==> config.mk <==
export PLATFORM = asap7
export DESIGN_NAME = des_decrypt_key_schedule
export DESIGN_NICKNAME = d
export VERILOG_FILES = /design/src/rtl/des_decrypt_key_schedule.sv
export SDC_FILE = /design/constraint.sdc
export NUM_CORES = 1
export LEC_CHECK = 0
export BUFFER_PORTS_ARGS = -buffer_cell BUFx2_ASAP7_75t_R
export CAP_MARGIN = 5
export CORE_ASPECT_RATIO = 0.7
export CORE_MARGIN = 1
export CORE_UTILIZATION = 50
export CORNER = TC
export DETAILED_ROUTE_END_ITERATION = 8
export PLACE_DENSITY = 0.75
export SLEW_MARGIN = 40
export SYNTH_ARGS = -nofsm -noshare
export SYNTH_HDL_FRONTEND = slang
export SYNTH_SLANG_ARGS = --single-unit
==> constraint.sdc <==
# times in ps, capacitances in fF
create_clock -name clk -period 510 [get_ports clk]
set_input_delay 102 -clock clk [delete_from_list [all_inputs] [get_ports clk]]
set_output_delay 102 -clock clk [all_outputs]
set_load 1 [all_outputs]
==> src/rtl/des_decrypt_key_schedule.sv <==
// DES key schedule for decryption: PC-1 loads C/D once, then right rotations
// walk the schedule backwards so K16..K1 are presented one per handshake.
module des_decrypt_key_schedule (
    input  logic        clk,
    input  logic        rst,
    input  logic        start,
    input  logic [63:0] key_in,
    input  logic        subkey_ready,
    output logic [47:0] subkey,
    output logic        subkey_valid,
    output logic [3:0]  round_num,
    output logic        busy,
    output logic        done
);

    typedef enum logic {IDLE, EMIT} state_t;

    // FIPS 46-3 selection tables, 1-based with bit 1 as the MSB.
    localparam int PC1_TAB [0:55] = '{
        57, 49, 41, 33, 25, 17,  9,  1, 58, 50, 42, 34, 26, 18,
        10,  2, 59, 51, 43, 35, 27, 19, 11,  3, 60, 52, 44, 36,
        63, 55, 47, 39, 31, 23, 15,  7, 62, 54, 46, 38, 30, 22,
        14,  6, 61, 53, 45, 37, 29, 21, 13,  5, 28, 20, 12,  4
    };

    localparam int PC2_TAB [0:47] = '{
        14, 17, 11, 24,  1,  5,  3, 28, 15,  6, 21, 10,
        23, 19, 12,  4, 26,  8, 16,  7, 27, 20, 13,  2,
        41, 52, 31, 37, 47, 55, 30, 40, 51, 45, 33, 48,
        44, 49, 39, 56, 34, 53, 46, 42, 50, 36, 29, 32
    };

    state_t      state;
    logic [27:0] c_reg;
    logic [27:0] d_reg;
    logic        rot_one;
    logic        accept;
    logic        unused_parity;

    function automatic logic [55:0] pc1(input logic [63:0] k);
        logic [55:0] r;
        r = '0;
        for (int i = 0; i < 56; i++) begin
            r[55-i] = k[64-PC1_TAB[i]];
        end
        return r;
    endfunction

    function automatic logic [47:0] pc2(input logic [55:0] cd);
        logic [47:0] r;
        r = '0;
        for (int i = 0; i < 48; i++) begin
            r[47-i] = cd[56-PC2_TAB[i]];
        end
        return r;
    endfunction

    function automatic logic [27:0] ror(input logic [27:0] v, input logic one);
        return one ? {v[0], v[27:1]} : {v[1:0], v[27:2]};
    endfunction

    // Parity bits (FIPS 8, 16, ..., 64) take no part in the schedule.
    assign unused_parity = ^{key_in[56], key_in[48], key_in[40], key_in[32],
                             key_in[24], key_in[16], key_in[8], key_in[0]};

    // Single-bit rotations mirror encrypt rounds 16, 9 and 2.
    assign rot_one = (round_num == 4'd0) || (round_num == 4'd7) || (round_num == 4'd14);

    assign subkey_valid = (state == EMIT);
    assign busy         = (state != IDLE);
    assign accept       = subkey_valid && subkey_ready;
    assign subkey       = pc2({c_reg, d_reg});

    always_ff @(posedge clk or posedge rst) begin
        if (rst) begin
            state     <= IDLE;
            c_reg     <= '0;
            d_reg     <= '0;
            round_num <= '0;
            done      <= 1'b0;
        end else begin
            done <= 1'b0;
            case (state)
                IDLE: begin
                    if (start) begin
                        {c_reg, d_reg} <= pc1(key_in);
                        round_num      <= '0;
                        state          <= EMIT;
                    end
                end
                EMIT: begin
                    if (accept) begin
                        if (round_num == 4'd15) begin
                            state     <= IDLE;
                            done      <= 1'b1;
                            round_num <= '0;
                        end else begin
                            c_reg     <= ror(c_reg, rot_one);
                            d_reg     <= ror(d_reg, rot_one);
                            round_num <= round_num + 4'd1;
                        end
                    end
                end
                default: state <= IDLE;
            endcase
        end
    end

endmodule

==> run summary, run 1 <==
The clock-pin slew on the worst setup and hold paths works out to 23 ps. The number of buffers and inverters on the critical path was 1. The tool flagged a number of max-cap violations equal to 0. The detail-routed net length per standard cell was 2.22 um. For the number of global-route vias before repair, the log shows 5084. The maximum buffer depth of the clock tree was 2. The xor and xnor fraction of the mapped netlist area came out at 0.687%. The largest single stage delay on the critical path is 86 ps. For this block, the initial DRC count from the detailed router was 147. By instance count, the leading cell after synthesis is BUFx2_ASAP7_75t_R.

The proportion of layout cells with a drive suffix above 1 was 45.2%. Timing would allow up to 2600 MHz. STA puts the critical path data required time at 567 ps. The logs give 442 ps for the critical path data arrival time and 1090 um for the post-DP HPWL. Summing the sequential cell areas from Yosys gives 33.5% of the chip area.

At the end of routability-driven placement, the weighted congestion stood at 0.563. The run gives 540 as the post-synthesis instance total. Setup repair after global routing left no endpoint under its margin.

After synthesis, the largest family of logic cells by area is compound AO/OA/AOI/OAI gates. The adder-cell share of the synthesized area is 0%. In the global route stage, overall resource usage came out at 10.1%.

Dividing the final minimum period by the clock period gives 75.5%. The count of unique library cells instantiated by Yosys is 30. The fraction of the mapped netlist area in compound gates is 28.7%. Hold repair after CTS inserted 0 buffers.

The largest voltage drop on the vdd net was 6620 uV; the horizontal extent of the die was 16.1 um. STA classifies the critical path startpoint as a register. From synthesis to final layout, the design area changed by 13.4%. The initialized floorplan defines 36 standard-cell rows. Critical path start-end classification: register to register. The total power draw came out at 1150 uW. The flow ran to the end, and the final reports show no timing, DRC or antenna violations.

The family with the most delay on the worst path is simple AND/OR/NAND/NOR gates. Count of boundary I/O pins: 123. Excluding fillers, the count of instances in the completed layout stands at 718. The number of gates resized after cts was 0. Sorting the synthesized cells by area gives the leading types as DFFASRHQNx1_ASAP7_75t_R, BUFx2_ASAP7_75t_R, AOI211x1_ASAP7_75t_R. Kind of end point of the critical path: a register. The floorplan step defined a die boundary enclosing 192 sq um. The worst path meets setup with 125 ps of slack. Library cell occupying the most area in the post-synthesis netlist: DFFASRHQNx1_ASAP7_75t_R.

The first global-routing pass estimated 2530 um of wire. The tightest min-delay check is of the input port to asynchronous set/reset pin type. The logs give 0 for the final-report hold violation count and 45.3% for the remaining max-slew budget at the tightest pin. The run gives 1 as the number of warnings printed during yosys synthesis. Shortest clock period the worst path allows after layout: 385 ps. For this run, the post-layout net count is 709. The critical path goes through AND4x2, BUFx3, AOI211x1, OR5x1, OA211x2. The initial utilization of the core area, before any placement, comes to 51.1%.

Setup violations remaining at the end of the flow were counted as 0. In the final timing run, aggregate negative setup slack is 0 ps. Detailed-routing wirelength on M2: 593 um. TritonCTS built the clock tree.

The post-placement cell count came out at 694. The clock root buffer is BUFx4_ASAP7_75t_R. 0 antenna diodes ended up in the layout. Dividing the detail-routed via count by the number of cells gives 7.67. In this run the number of H-tree levels came out at 3. Clock tree synthesis inserted a total of 9 buffers. Summing over every cut layer, the via total after detailed routing is 5508.

The count of input and output buffers works out to 114. Once detail routing completed, the nets flagged for antenna violations numbered 0. The later pin in the worst-skew pair is clocked with a latency of 62 ps. The die extent in y works out to 11.9 um.

Counting flops with an async set or reset pin after synthesis yields a share of 100%. The synthesized netlist occupies a cell area of 70.1 sq um. Entering global routing, the biggest net connects 76 pins. Sorting the synthesized cells by how often they occur yields BUFx2_ASAP7_75t_R, INVx1_ASAP7_75t_R, DFFASRHQNx1_ASAP7_75t_R, AND2x2_ASAP7_75t_R, AND3x1_ASAP7_75t_R. Pre-CTS worst setup slack: 128 ps. For this run, the leading register cell type out of synthesis is DFFASRHQNx1_ASAP7_75t_R. In this run, synthesis produced a sequential element count of 62.

Wire segments on M3 add up to 749 um in the final route. The total wirelength of the detailed-routed design was 1590 um. The tools report the total congestion overflow after global routing as 0. The iteration count of the initial detailed-routing pass is 4, and the proportion of netlist area held by the largest area contributor is 33.5%. The run gives 3.83 ps as the post-route clock skew.

Pin slew with the least headroom to its limit: 175 ps. The run gives 62 as the number of sinks handled by clock tree synthesis. After Yosys synthesis, and, or, nand and nor cells account for 21.1% of the synthesized area. The run gives 0.0563 uW as the reported leakage power.

Mean instance size in the synthesized netlist: 0.130 sq um. The number of setup buffers added after CTS is 0. The cell with the biggest individual delay on the critical path is AND4x2_ASAP7_75t_R.

The floorplan step defined a core boundary enclosing 137 sq um. After detailed routing, the M4 layer carries 186 um of wire. The tightest hold path in the finished design has a slack of 69.0 ps. Of all nets on the critical path, the largest fanout is 35. The count of pins over their slew limit is 0. For this design the ratio of total power to cell area is 14500 nW/um^2. For this run, design rule violations remaining after detail routing come to 0.
==> worst reg2reg max path: stages (launching register included) <==
cell	delay [ps]
DFFASRHQNx1_ASAP7_75t_R	81
AND4x2_ASAP7_75t_R	87
BUFx3_ASAP7_75t_R	82
AOI211x1_ASAP7_75t_R	40
OR5x1_ASAP7_75t_R	53
OA211x2_ASAP7_75t_R	38
==> metrics by stage <==
stage / cell area, sq um / utilization (%)
finish: 79.5 / 58.0
CTS: 77.9 / 56.9
floorplan: 72.7 / -
detailed placement: 76.1 / 55.5
global route: 79.5 / 58.0
global placement: 75.6 / 55.2
==> kinds of logic (layout without fill, tap and decap cells) <==
family	Yosys count	after routing
flops	62	62
compound gates	148	148
buf+inv	167	212
xor+xnor	3	3
other cells	1	62
simple gates	159	159
==> area by class of cell <==
| class | count | area [sq um] |
|---|---|---|
| well taps | 72 | 2.10 |
| multi-input cells | 310 | 35.4 |
| clock buffers | 12 | 1.50 |
| inverters | 65 | 2.89 |
| tie cells | 62 | 2.71 |
| repair buffers | 131 | 11.1 |
| clock inverters | 4 | 0.321 |
| fillers | 723 | 57.5 |
| flip-flops and latches | 62 | 23.5 |
==> layer usage <==
metal	track usage (%)	vias to the layer above	part of all wire, %
M3	19.0	403	47
M1	-	2016	-
M2	24.3	3014	37
M5	2.76	0	4.1
M4	3.32	75	12
M6	0	0	0
M7	0	-	0
==> final timing paths <==
path,cells past startpoint,slack (ps),from,to
min in group clk,2,74,d_reg[24],d_reg[22]
setup / recovery,5,125,round_num[0],c_reg[18]
setup reg to reg,5,125,round_num[0],c_reg[18]
hold reg to reg,2,74,d_reg[24],d_reg[22]
max in group asynchronous,3,316,rst,c_reg[21]
hold / removal,2,69,rst,c_reg[13]
==> where the power goes <==
part	internal (uW)	switching (uW)	leakage, uW
clock network	57.9	57.7	0.00229
registers	234	59.8	0.0108
logic	361	380	0.0432
total	653	498	0.0563
==> cell usage in the layout (no fill, tap or decap), types with 2 or more instances in the layout <==
master	netlist	routed
BUFx2_ASAP7_75t_R	88	114
INVx1_ASAP7_75t_R	65	62
DFFASRHQNx1_ASAP7_75t_R	62	62
TIEHIx1_ASAP7_75t_R	1	62
AND2x2_ASAP7_75t_R	59	59
AND3x1_ASAP7_75t_R	34	34
AOI211x1_ASAP7_75t_R	30	30
OR3x1_ASAP7_75t_R	30	30
OR5x1_ASAP7_75t_R	29	29
OA211x2_ASAP7_75t_R	29	29
OA21x2_ASAP7_75t_R	27	27
OAI22x1_ASAP7_75t_R	27	27
AO22x2_ASAP7_75t_R	20	20
BUFx4_ASAP7_75t_R	0	9
AO22x1_ASAP7_75t_R	7	7
BUFx6f_ASAP7_75t_R	4	6
BUFx3_ASAP7_75t_R	5	5
BUFx10_ASAP7_75t_R	0	4
INVx2_ASAP7_75t_R	0	3
AO21x1_ASAP7_75t_R	4	3
NOR2x1_ASAP7_75t_R	2	2
NAND2x1_ASAP7_75t_R	2	2
XNOR2x2_ASAP7_75t_R	2	2
AO32x1_ASAP7_75t_R	2	2
INVx4_ASAP7_75t_R	0	2
INVx3_ASAP7_75t_R	0	2
BUFx16f_ASAP7_75t_R	0	2
Note: power is estimated with default switching activity, not from simulation.
==> run 2: changes to the inputs <==
Settings changed: PLACE_DENSITY 0.75 to 0.78.
Clock period 510 ps to 350 ps, I/O delays scaled along.
==> run summary, run 2 (synthesis gave the netlist of run 1 again) <==
The antenna diode instance count is 0 (unchanged), and the count of cells along the worst register-to-register path is 5 (unchanged). The count of boundary I/O pins was 123 (unchanged); the total congestion overflow after global routing was 0 (unchanged). The post-route clock skew was 3.22 ps (-0.609 ps); the final net count was 710 (+0.14%). The clock buffer count from CTS is 9 (unchanged). For the H-tree level count, the log shows 3 (unchanged). The run gives 62 (unchanged) as the number of sinks handled by clock tree synthesis.

The top achievable clock speed is 3150 MHz (+21%). The most used routing layer is M2. The proportion of layout cells with a drive suffix above 1 was 45.1% (-0.070 points).

STA classifies the critical path endpoint as a register. The tools report the number of gates resized after cts as 0 (unchanged). In this run the critical register-to-register path is captured at d_reg[6].

Die extent in y: 11.9 um (unchanged). The total number of vias is 5502 (-0.11%). Maximum buffer depth of the clock tree: 2 (unchanged). In this run the clock root is driven by a BUFx4_ASAP7_75t_R.

The count of pins over their slew limit was 0 (unchanged). The run gives 92 (+21%) as the largest net degree at the start of global routing. Largest voltage drop on the vdd net: 5800 uV (-12%). The post-detailed-route count of antenna-violating nets was 0 (unchanged). TritonCTS built the clock tree. The global-route wire length before repair came out at 2500 um (-1.0%). Critical path start-end classification: register to register. The run gives 0 (unchanged) as the number of maximum-capacitance violations.

The post-DP HPWL was 1070 um (-1.5%); the internal reg-to-reg setup slack was 33 ps (-92 ps). The library cell used most frequently in the layout, excluding fill and tap cells, is BUFx2_ASAP7_75t_R. The pin slew with the least headroom to its limit was 144 ps (-31.2 ps); the required time of the critical path was 407 ps (-160 ps).

The run gives 4 (unchanged) as the iteration count of the initial detailed-routing pass. The share of the clock period used by the worst path after layout came out at 90.7% (+15 points). The first-iteration detailed-routing DRC count was 183 (+24%); the core area was 137 sq um (unchanged).

The utilization after layout was 57.6% (-0.40 points); the post-route worst hold slack was 33.5 ps (-35.5 ps). Overall global routing resource usage: 9.98% (-0.098 points). The horizontal extent of the die was 16.1 um (unchanged); the clock-pin slew on the worst setup and hold paths was 21 ps (-2 ps). The global-route track usage on M4 was 3.30% (-0.020 points).

The run finished with clean final reports. For the number of cell rows, the log shows 36 (unchanged). M4 layer wire length in the routed design: 176 um (-5.4%).

The final-layout setup total negative slack was 0 ps (unchanged); the shortest clock period the worst path allows after layout was 317 ps (-67.8 ps). The number of remaining DRC errors was 0 (unchanged); the number of global-route vias before repair was 5240 (+3.1%). The routability congestion estimate came out at 0.554 (-1.8%). Starting density of the core: 51.1% (unchanged).

The number of setup buffers added after CTS is 0 (unchanged), and the critical path data arrival time is 374 ps (-68 ps). The tools report the final count of negative-setup-slack endpoints as 0 (unchanged). The M3 track utilization from global routing was 19.0% (-0.049 points); the count of input and output buffers was 114 (unchanged). The clock latency at the later pin of the worst-skew pair was 62 ps (about the same). The tightest min-delay check is of the input port to asynchronous set/reset pin type. The number of hold buffers added after CTS is 0 (unchanged).

The M3 wire length is 714 um (-4.7%). The largest driver fanout on the critical path is 36 (+2.9%), and the area growth from synthesis to final layout is 12.6%. Setup repair after global routing left no endpoint under its margin. The M2 routing resource usage after global routing is 24.1% (-0.17 points). The worst register-to-register path begins at round_num[2].

The overall die area is 192 sq um (unchanged). The run gives 0 (unchanged) as the final-report hold violation count. The average vias per placed instance is 7.65 (-0.25%), and the total wirelength of the detailed-routed design is 1560 um (-2.1%). The library cells used most frequently in the layout, excluding fill and tap cells, are BUFx2_ASAP7_75t_R, INVx1_ASAP7_75t_R, DFFASRHQNx1_ASAP7_75t_R, TIEHIx1_ASAP7_75t_R, AND2x2_ASAP7_75t_R. The reported leakage power was 0.0546 uW (-3.0%). The remaining max-slew budget at the tightest pin is 55.0% (+9.7 points), and the detailed-routing wirelength on M2 is 607 um (+2.4%). STA classifies the critical path startpoint as a register. The detail-routed net length per standard cell is 2.17 um (-2.2%). The power per unit of standard cell area is 21300 nW/um^2 (+47%).
run 2: changes by cell type in the layout (fill, tap and decap cells not counted), moves of 2 or more:
cell and change:
BUFx16f_ASAP7_75t_R -2, BUFx8_ASAP7_75t_R +3, INVx4_ASAP7_75t_R -2, BUFx3_ASAP7_75t_R +7
BUFx10_ASAP7_75t_R -2
run 2: stage by stage:
stage	instances	power, uW	area, sq um	setup slack, ps
6_report	719	1680	78.9	32.7
5_1_grt	719	1740	78.9	23.2
4_1_cts	719	1680	78.9	31.2
3_5_place_dp	703	1490	76.8	42.5
3_3_place_gp	703	1470	76.8	48.7
2_1_floorplan	601	1430	72.7	72.1
run 2: worst max-delay path by stage:
stage	start	to	slack, ps	depth (start not counted)
finish	round_num[2]	d_reg[6]	33	5
floorplan	round_num[2]	c_reg[13]	72	7
detailed placement	round_num[2]	d_reg[6]	43	5
global route	busy	subkey_valid	23	3
CTS	busy	busy	31	3
global placement	round_num[2]	c_reg[21]	49	5
run 2: metal layers:
layer	vias up	part of all wire, %
M4	79	11
M2	2991	39
M5	0	4.0
M1	2018	-
M6	0	0
M3	414	46
M7	-	0
run 2: worst max-delay path, stage by stage, from the launching register on:
cell and delay, ps:
DFFASRHQNx1_ASAP7_75t_R 83, NOR2x1_ASAP7_75t_R 38, BUFx3_ASAP7_75t_R 61, AOI211x1_ASAP7_75t_R 31, OR5x1_ASAP7_75t_R 51, OA211x2_ASAP7_75t_R 37
run 2: final cells by class:
type	instances	area, sq um
well taps	72	2.10
inverters	65	2.87
tie cells	62	2.71
flip-flops and latches	62	23.5
clock inverters	1	0.0729
fillers	723	58.1
clock buffers	15	2.03
repair buffers	132	10.2
multi-input cells	310	35.4
run 2: report_power, final:
| part | internal (uW) | switching (uW) | leakage (uW) |
|---|---|---|---|
| sequential | 341 | 87.3 | 0.0108 |
| clock | 109 | 78.2 | 0.00272 |
| combinational | 511 | 551 | 0.0411 |
| total | 961 | 716 | 0.0546 |
==> run 3: changes to the inputs <==
--- a/config.mk
+++ b/config.mk
@@ -14,4 +14,5 @@
 export DETAILED_ROUTE_END_ITERATION = 8
 export PLACE_DENSITY = 0.78
+export REMOVE_ABC_BUFFERS = 1
 export SLEW_MARGIN = 40
 export SYNTH_ARGS = -nofsm -noshare
==> constraint.sdc (replaced) <==
# times in ps, capacitances in fF
create_clock -name clk -period 350 [get_ports clk]
set_input_delay 17.5 -clock clk [delete_from_list [all_inputs] [get_ports clk]]
set_output_delay 17.5 -clock clk [all_outputs]
set_load 1 [all_outputs]
==> run summary, run 3 (synthesis gave the netlist of run 1 again) <==
Setup repair after global routing left no endpoint under its margin. The fill cell instance count of the final layout was 699 (-3.3%); the largest driver fanout on the critical path was 27 (-25%). The proportion of layout cells with a drive suffix above 1 works out to 47.5% (+2.4 points). The clock root buffer is BUFx4_ASAP7_75t_R. The critical path data arrival time was 367 ps (-7 ps); the count of pins over their slew limit was 0 (unchanged). The min-delay analysis places its worst path in the category input port to register. The endpoint identified for the worst register-to-register timing path is d_reg[19].

The iteration count of the initial detailed-routing pass was 4 (unchanged). The count of input and output buffers was 114 (unchanged). The tools report the termination of the worst setup path as d_reg[19].

For this design, the slowest cell found on the critical path is DFFASRHQNx1_ASAP7_75t_R. The number of global-route vias before repair was 5216 (-0.46%); the global-route wire length before repair was 2490 um (-0.32%). The share of the clock period used by the worst path after layout was 92.1% (+1.5 points). Kind of end point of the critical path: a register.

Largest voltage drop on the vdd net: 6780 uV (+17%). Number of buffers and inverters on the critical path: 1 (unchanged). Pin slew with the least headroom to its limit: 125 ps (-18.4 ps). TritonCTS built the clock tree. The kind of start point of the critical path was a register.

The area growth from synthesis to final layout works out to 16.4%. The setup path with the least slack is of type register to register. The tools report the final net count as 741 (+4.4%). The run gives 0 (unchanged) as the final count of negative-setup-slack endpoints. The power per unit of standard cell area is 20600 nW/um^2 (-3.3%). The logs give 192 sq um (unchanged) for the overall die area and 0 (unchanged) for the number of remaining DRC errors. The count of cells along the worst register-to-register path was 5 (unchanged); the internal reg-to-reg setup slack was 28 ps (-5 ps).

Reported leakage power: 0.0578 uW (+5.8%). The flow ran to the end, and the final reports show no timing, DRC or antenna violations. The area after detailed placement was 77.0 sq um (+0.25%); the number of sinks handled by clock tree synthesis was 62 (unchanged). The remaining max-slew budget at the tightest pin came out at 60.8% (+5.8 points). The run gives 0.555 (+0.18%) as the routability congestion estimate. The antenna diode instance count was 0 (unchanged). The horizontal extent of the die was 16.1 um (unchanged). The final instance area came out at 81.6 sq um (+3.4%). The logs give 123 (unchanged) for the count of boundary I/O pins and 92 (unchanged) for the largest net degree at the start of global routing. The maximum buffer depth of the clock tree was 2 (unchanged). The run gives 187 (+2.2%) as the first-iteration detailed-routing DRC count.

The number of cell rows was 36 (unchanged). The detail-routed net length per standard cell was 2.09 um (-3.9%); the starting density of the core was 51.1% (unchanged). The tools report the clock buffer count from CTS as 9 (unchanged). The tools report the number of setup buffers added after CTS as 0 (unchanged).

The worst stage delay on the critical path is 81 ps (-2 ps), and the total number of vias is 5654 (+2.8%). Clock-pin slew on the worst setup and hold paths: 20 ps (about the same). The die extent in y is 11.9 um (unchanged). The critical path starts at round_num[0].

The library cell used most frequently in the layout, excluding fill and tap cells, is BUFx2_ASAP7_75t_R. The final-report hold violation count is 0 (unchanged), and the number of cells on the critical path is 5 (unchanged). The logs give 1570 um (+0.26%) for the total wirelength of the detailed-routed design and 0 (unchanged) for the post-detailed-route count of antenna-violating nets. The critical register-to-register path startpoint is round_num[0]. For the pre-CTS worst setup slack, the log shows 35.5 ps (-6.99 ps). The post-DP HPWL was 1070 um (+0.14%). The tools report the total congestion overflow after global routing as 0 (unchanged). The worst hold path begins at key_in[59]. The run gives 0 (unchanged) as the number of maximum-capacitance violations. The clock latency at the later pin of the worst-skew pair is 61 ps (about the same). Walking the worst path, the cells encountered are AND4x2, AOI211x1, BUFx3, OAI22x1, AO22x1. The cell family contributing the most delay on the critical path is flip-flops. The shortest clock period the worst path allows after layout is 322 ps (+5.15 ps).

Average vias per placed instance: 7.54 (-1.5%). The top cell types in the final layout, fill and taps aside, are BUFx2_ASAP7_75t_R, INVx1_ASAP7_75t_R, DFFASRHQNx1_ASAP7_75t_R, TIEHIx1_ASAP7_75t_R, AND2x2_ASAP7_75t_R. The H-tree level count was 3 (unchanged); the top achievable clock speed was 3100 MHz (-1.6%). For the required time of the critical path, the log shows 395 ps (-12 ps). The utilization after layout was 59.6% (+2.0 points); the slack of the critical path was 27.6 ps (-5.15 ps). The post-route clock skew is 3.53 ps (+0.315 ps), and the core area is 137 sq um (unchanged). The tools report the overall global routing resource usage as 9.94% (-0.039 points).
run 3: cell types whose count changed in the layout (fill, tap and decap cells not counted), moves of 2 or more:
| cell | before | now |
|---|---|---|
| BUFx8_ASAP7_75t_R | 4 | 2 |
| BUFx6f_ASAP7_75t_R | 6 | 8 |
| BUFx10_ASAP7_75t_R | 2 | 5 |
| BUFx2_ASAP7_75t_R | 114 | 145 |
| BUFx3_ASAP7_75t_R | 12 | 8 |
run 3: worst min path at each step:
| stage | end | slack (ps) | cells after the start |
|---|---|---|---|
| finish | d_reg[4] | 6 | 3 |
| global route | d_reg[4] | 3 | 3 |
| CTS | c_reg[15] | 5 | 3 |
| detailed placement | c_reg[3] | 62 | 3 |
| global placement | c_reg[2] | 62 | 3 |
| floorplan | done | 42 | 2 |
run 3: layer usage:
metal / up-vias / wire [um] / track usage [%]
M5: 0 / 83 / 3.63
M1: 2080 / - / -
M7: - / 0 / 0
M3: 431 / 730 / 18.7
M2: 3071 / 569 / 23.2
M4: 72 / 182 / 3.25
M6: 0 / 0 / 0
run 3: through the flow:
step	total power (uW)	hold WS, ps	instances	setup TNS, ps
finish	1680	6.23	750	0
global route	1740	3.31	750	0
CTS	1670	4.53	746	0
detailed placement	1490	62.3	702	0
global placement	1470	61.8	702	0
floorplan	1260	41.8	499	-14947
run 3: final cells by class:
class / count / area (sq um) / share of cell area [%]
Multi-Input combinational cell: 310 / 35.4 / 43.4
Sequential cell: 62 / 23.5 / 28.8
Timing Repair Buffer: 163 / 13.0 / 15.9
Inverter: 65 / 2.87 / 3.52
Tie cell: 62 / 2.71 / 3.32
Tap cell: 72 / 2.10 / 2.57
Clock buffer: 15 / 1.95 / 2.39
Clock inverter: 1 / 0.0729 / 0.0893
run 3: tightest hold or removal path, cell delays in order:
cell                 delay (ps)
BUFx2_ASAP7_75t_R            13
OR3x1_ASAP7_75t_R            13
OA211x2_ASAP7_75t_R          22
run 3: report_power, final:
part / internal [uW] / switching [uW] / leakage [uW]
Combinational: 516 / 551 / 0.0443
Clock: 105 / 76.9 / 0.00262
Sequential: 341 / 87.0 / 0.0108
run 3: what timing repair did:
action                                 CTS  global route
hold buffers                            28             2
resized for setup                        0             0
endpoints found under the hold margin   67            11
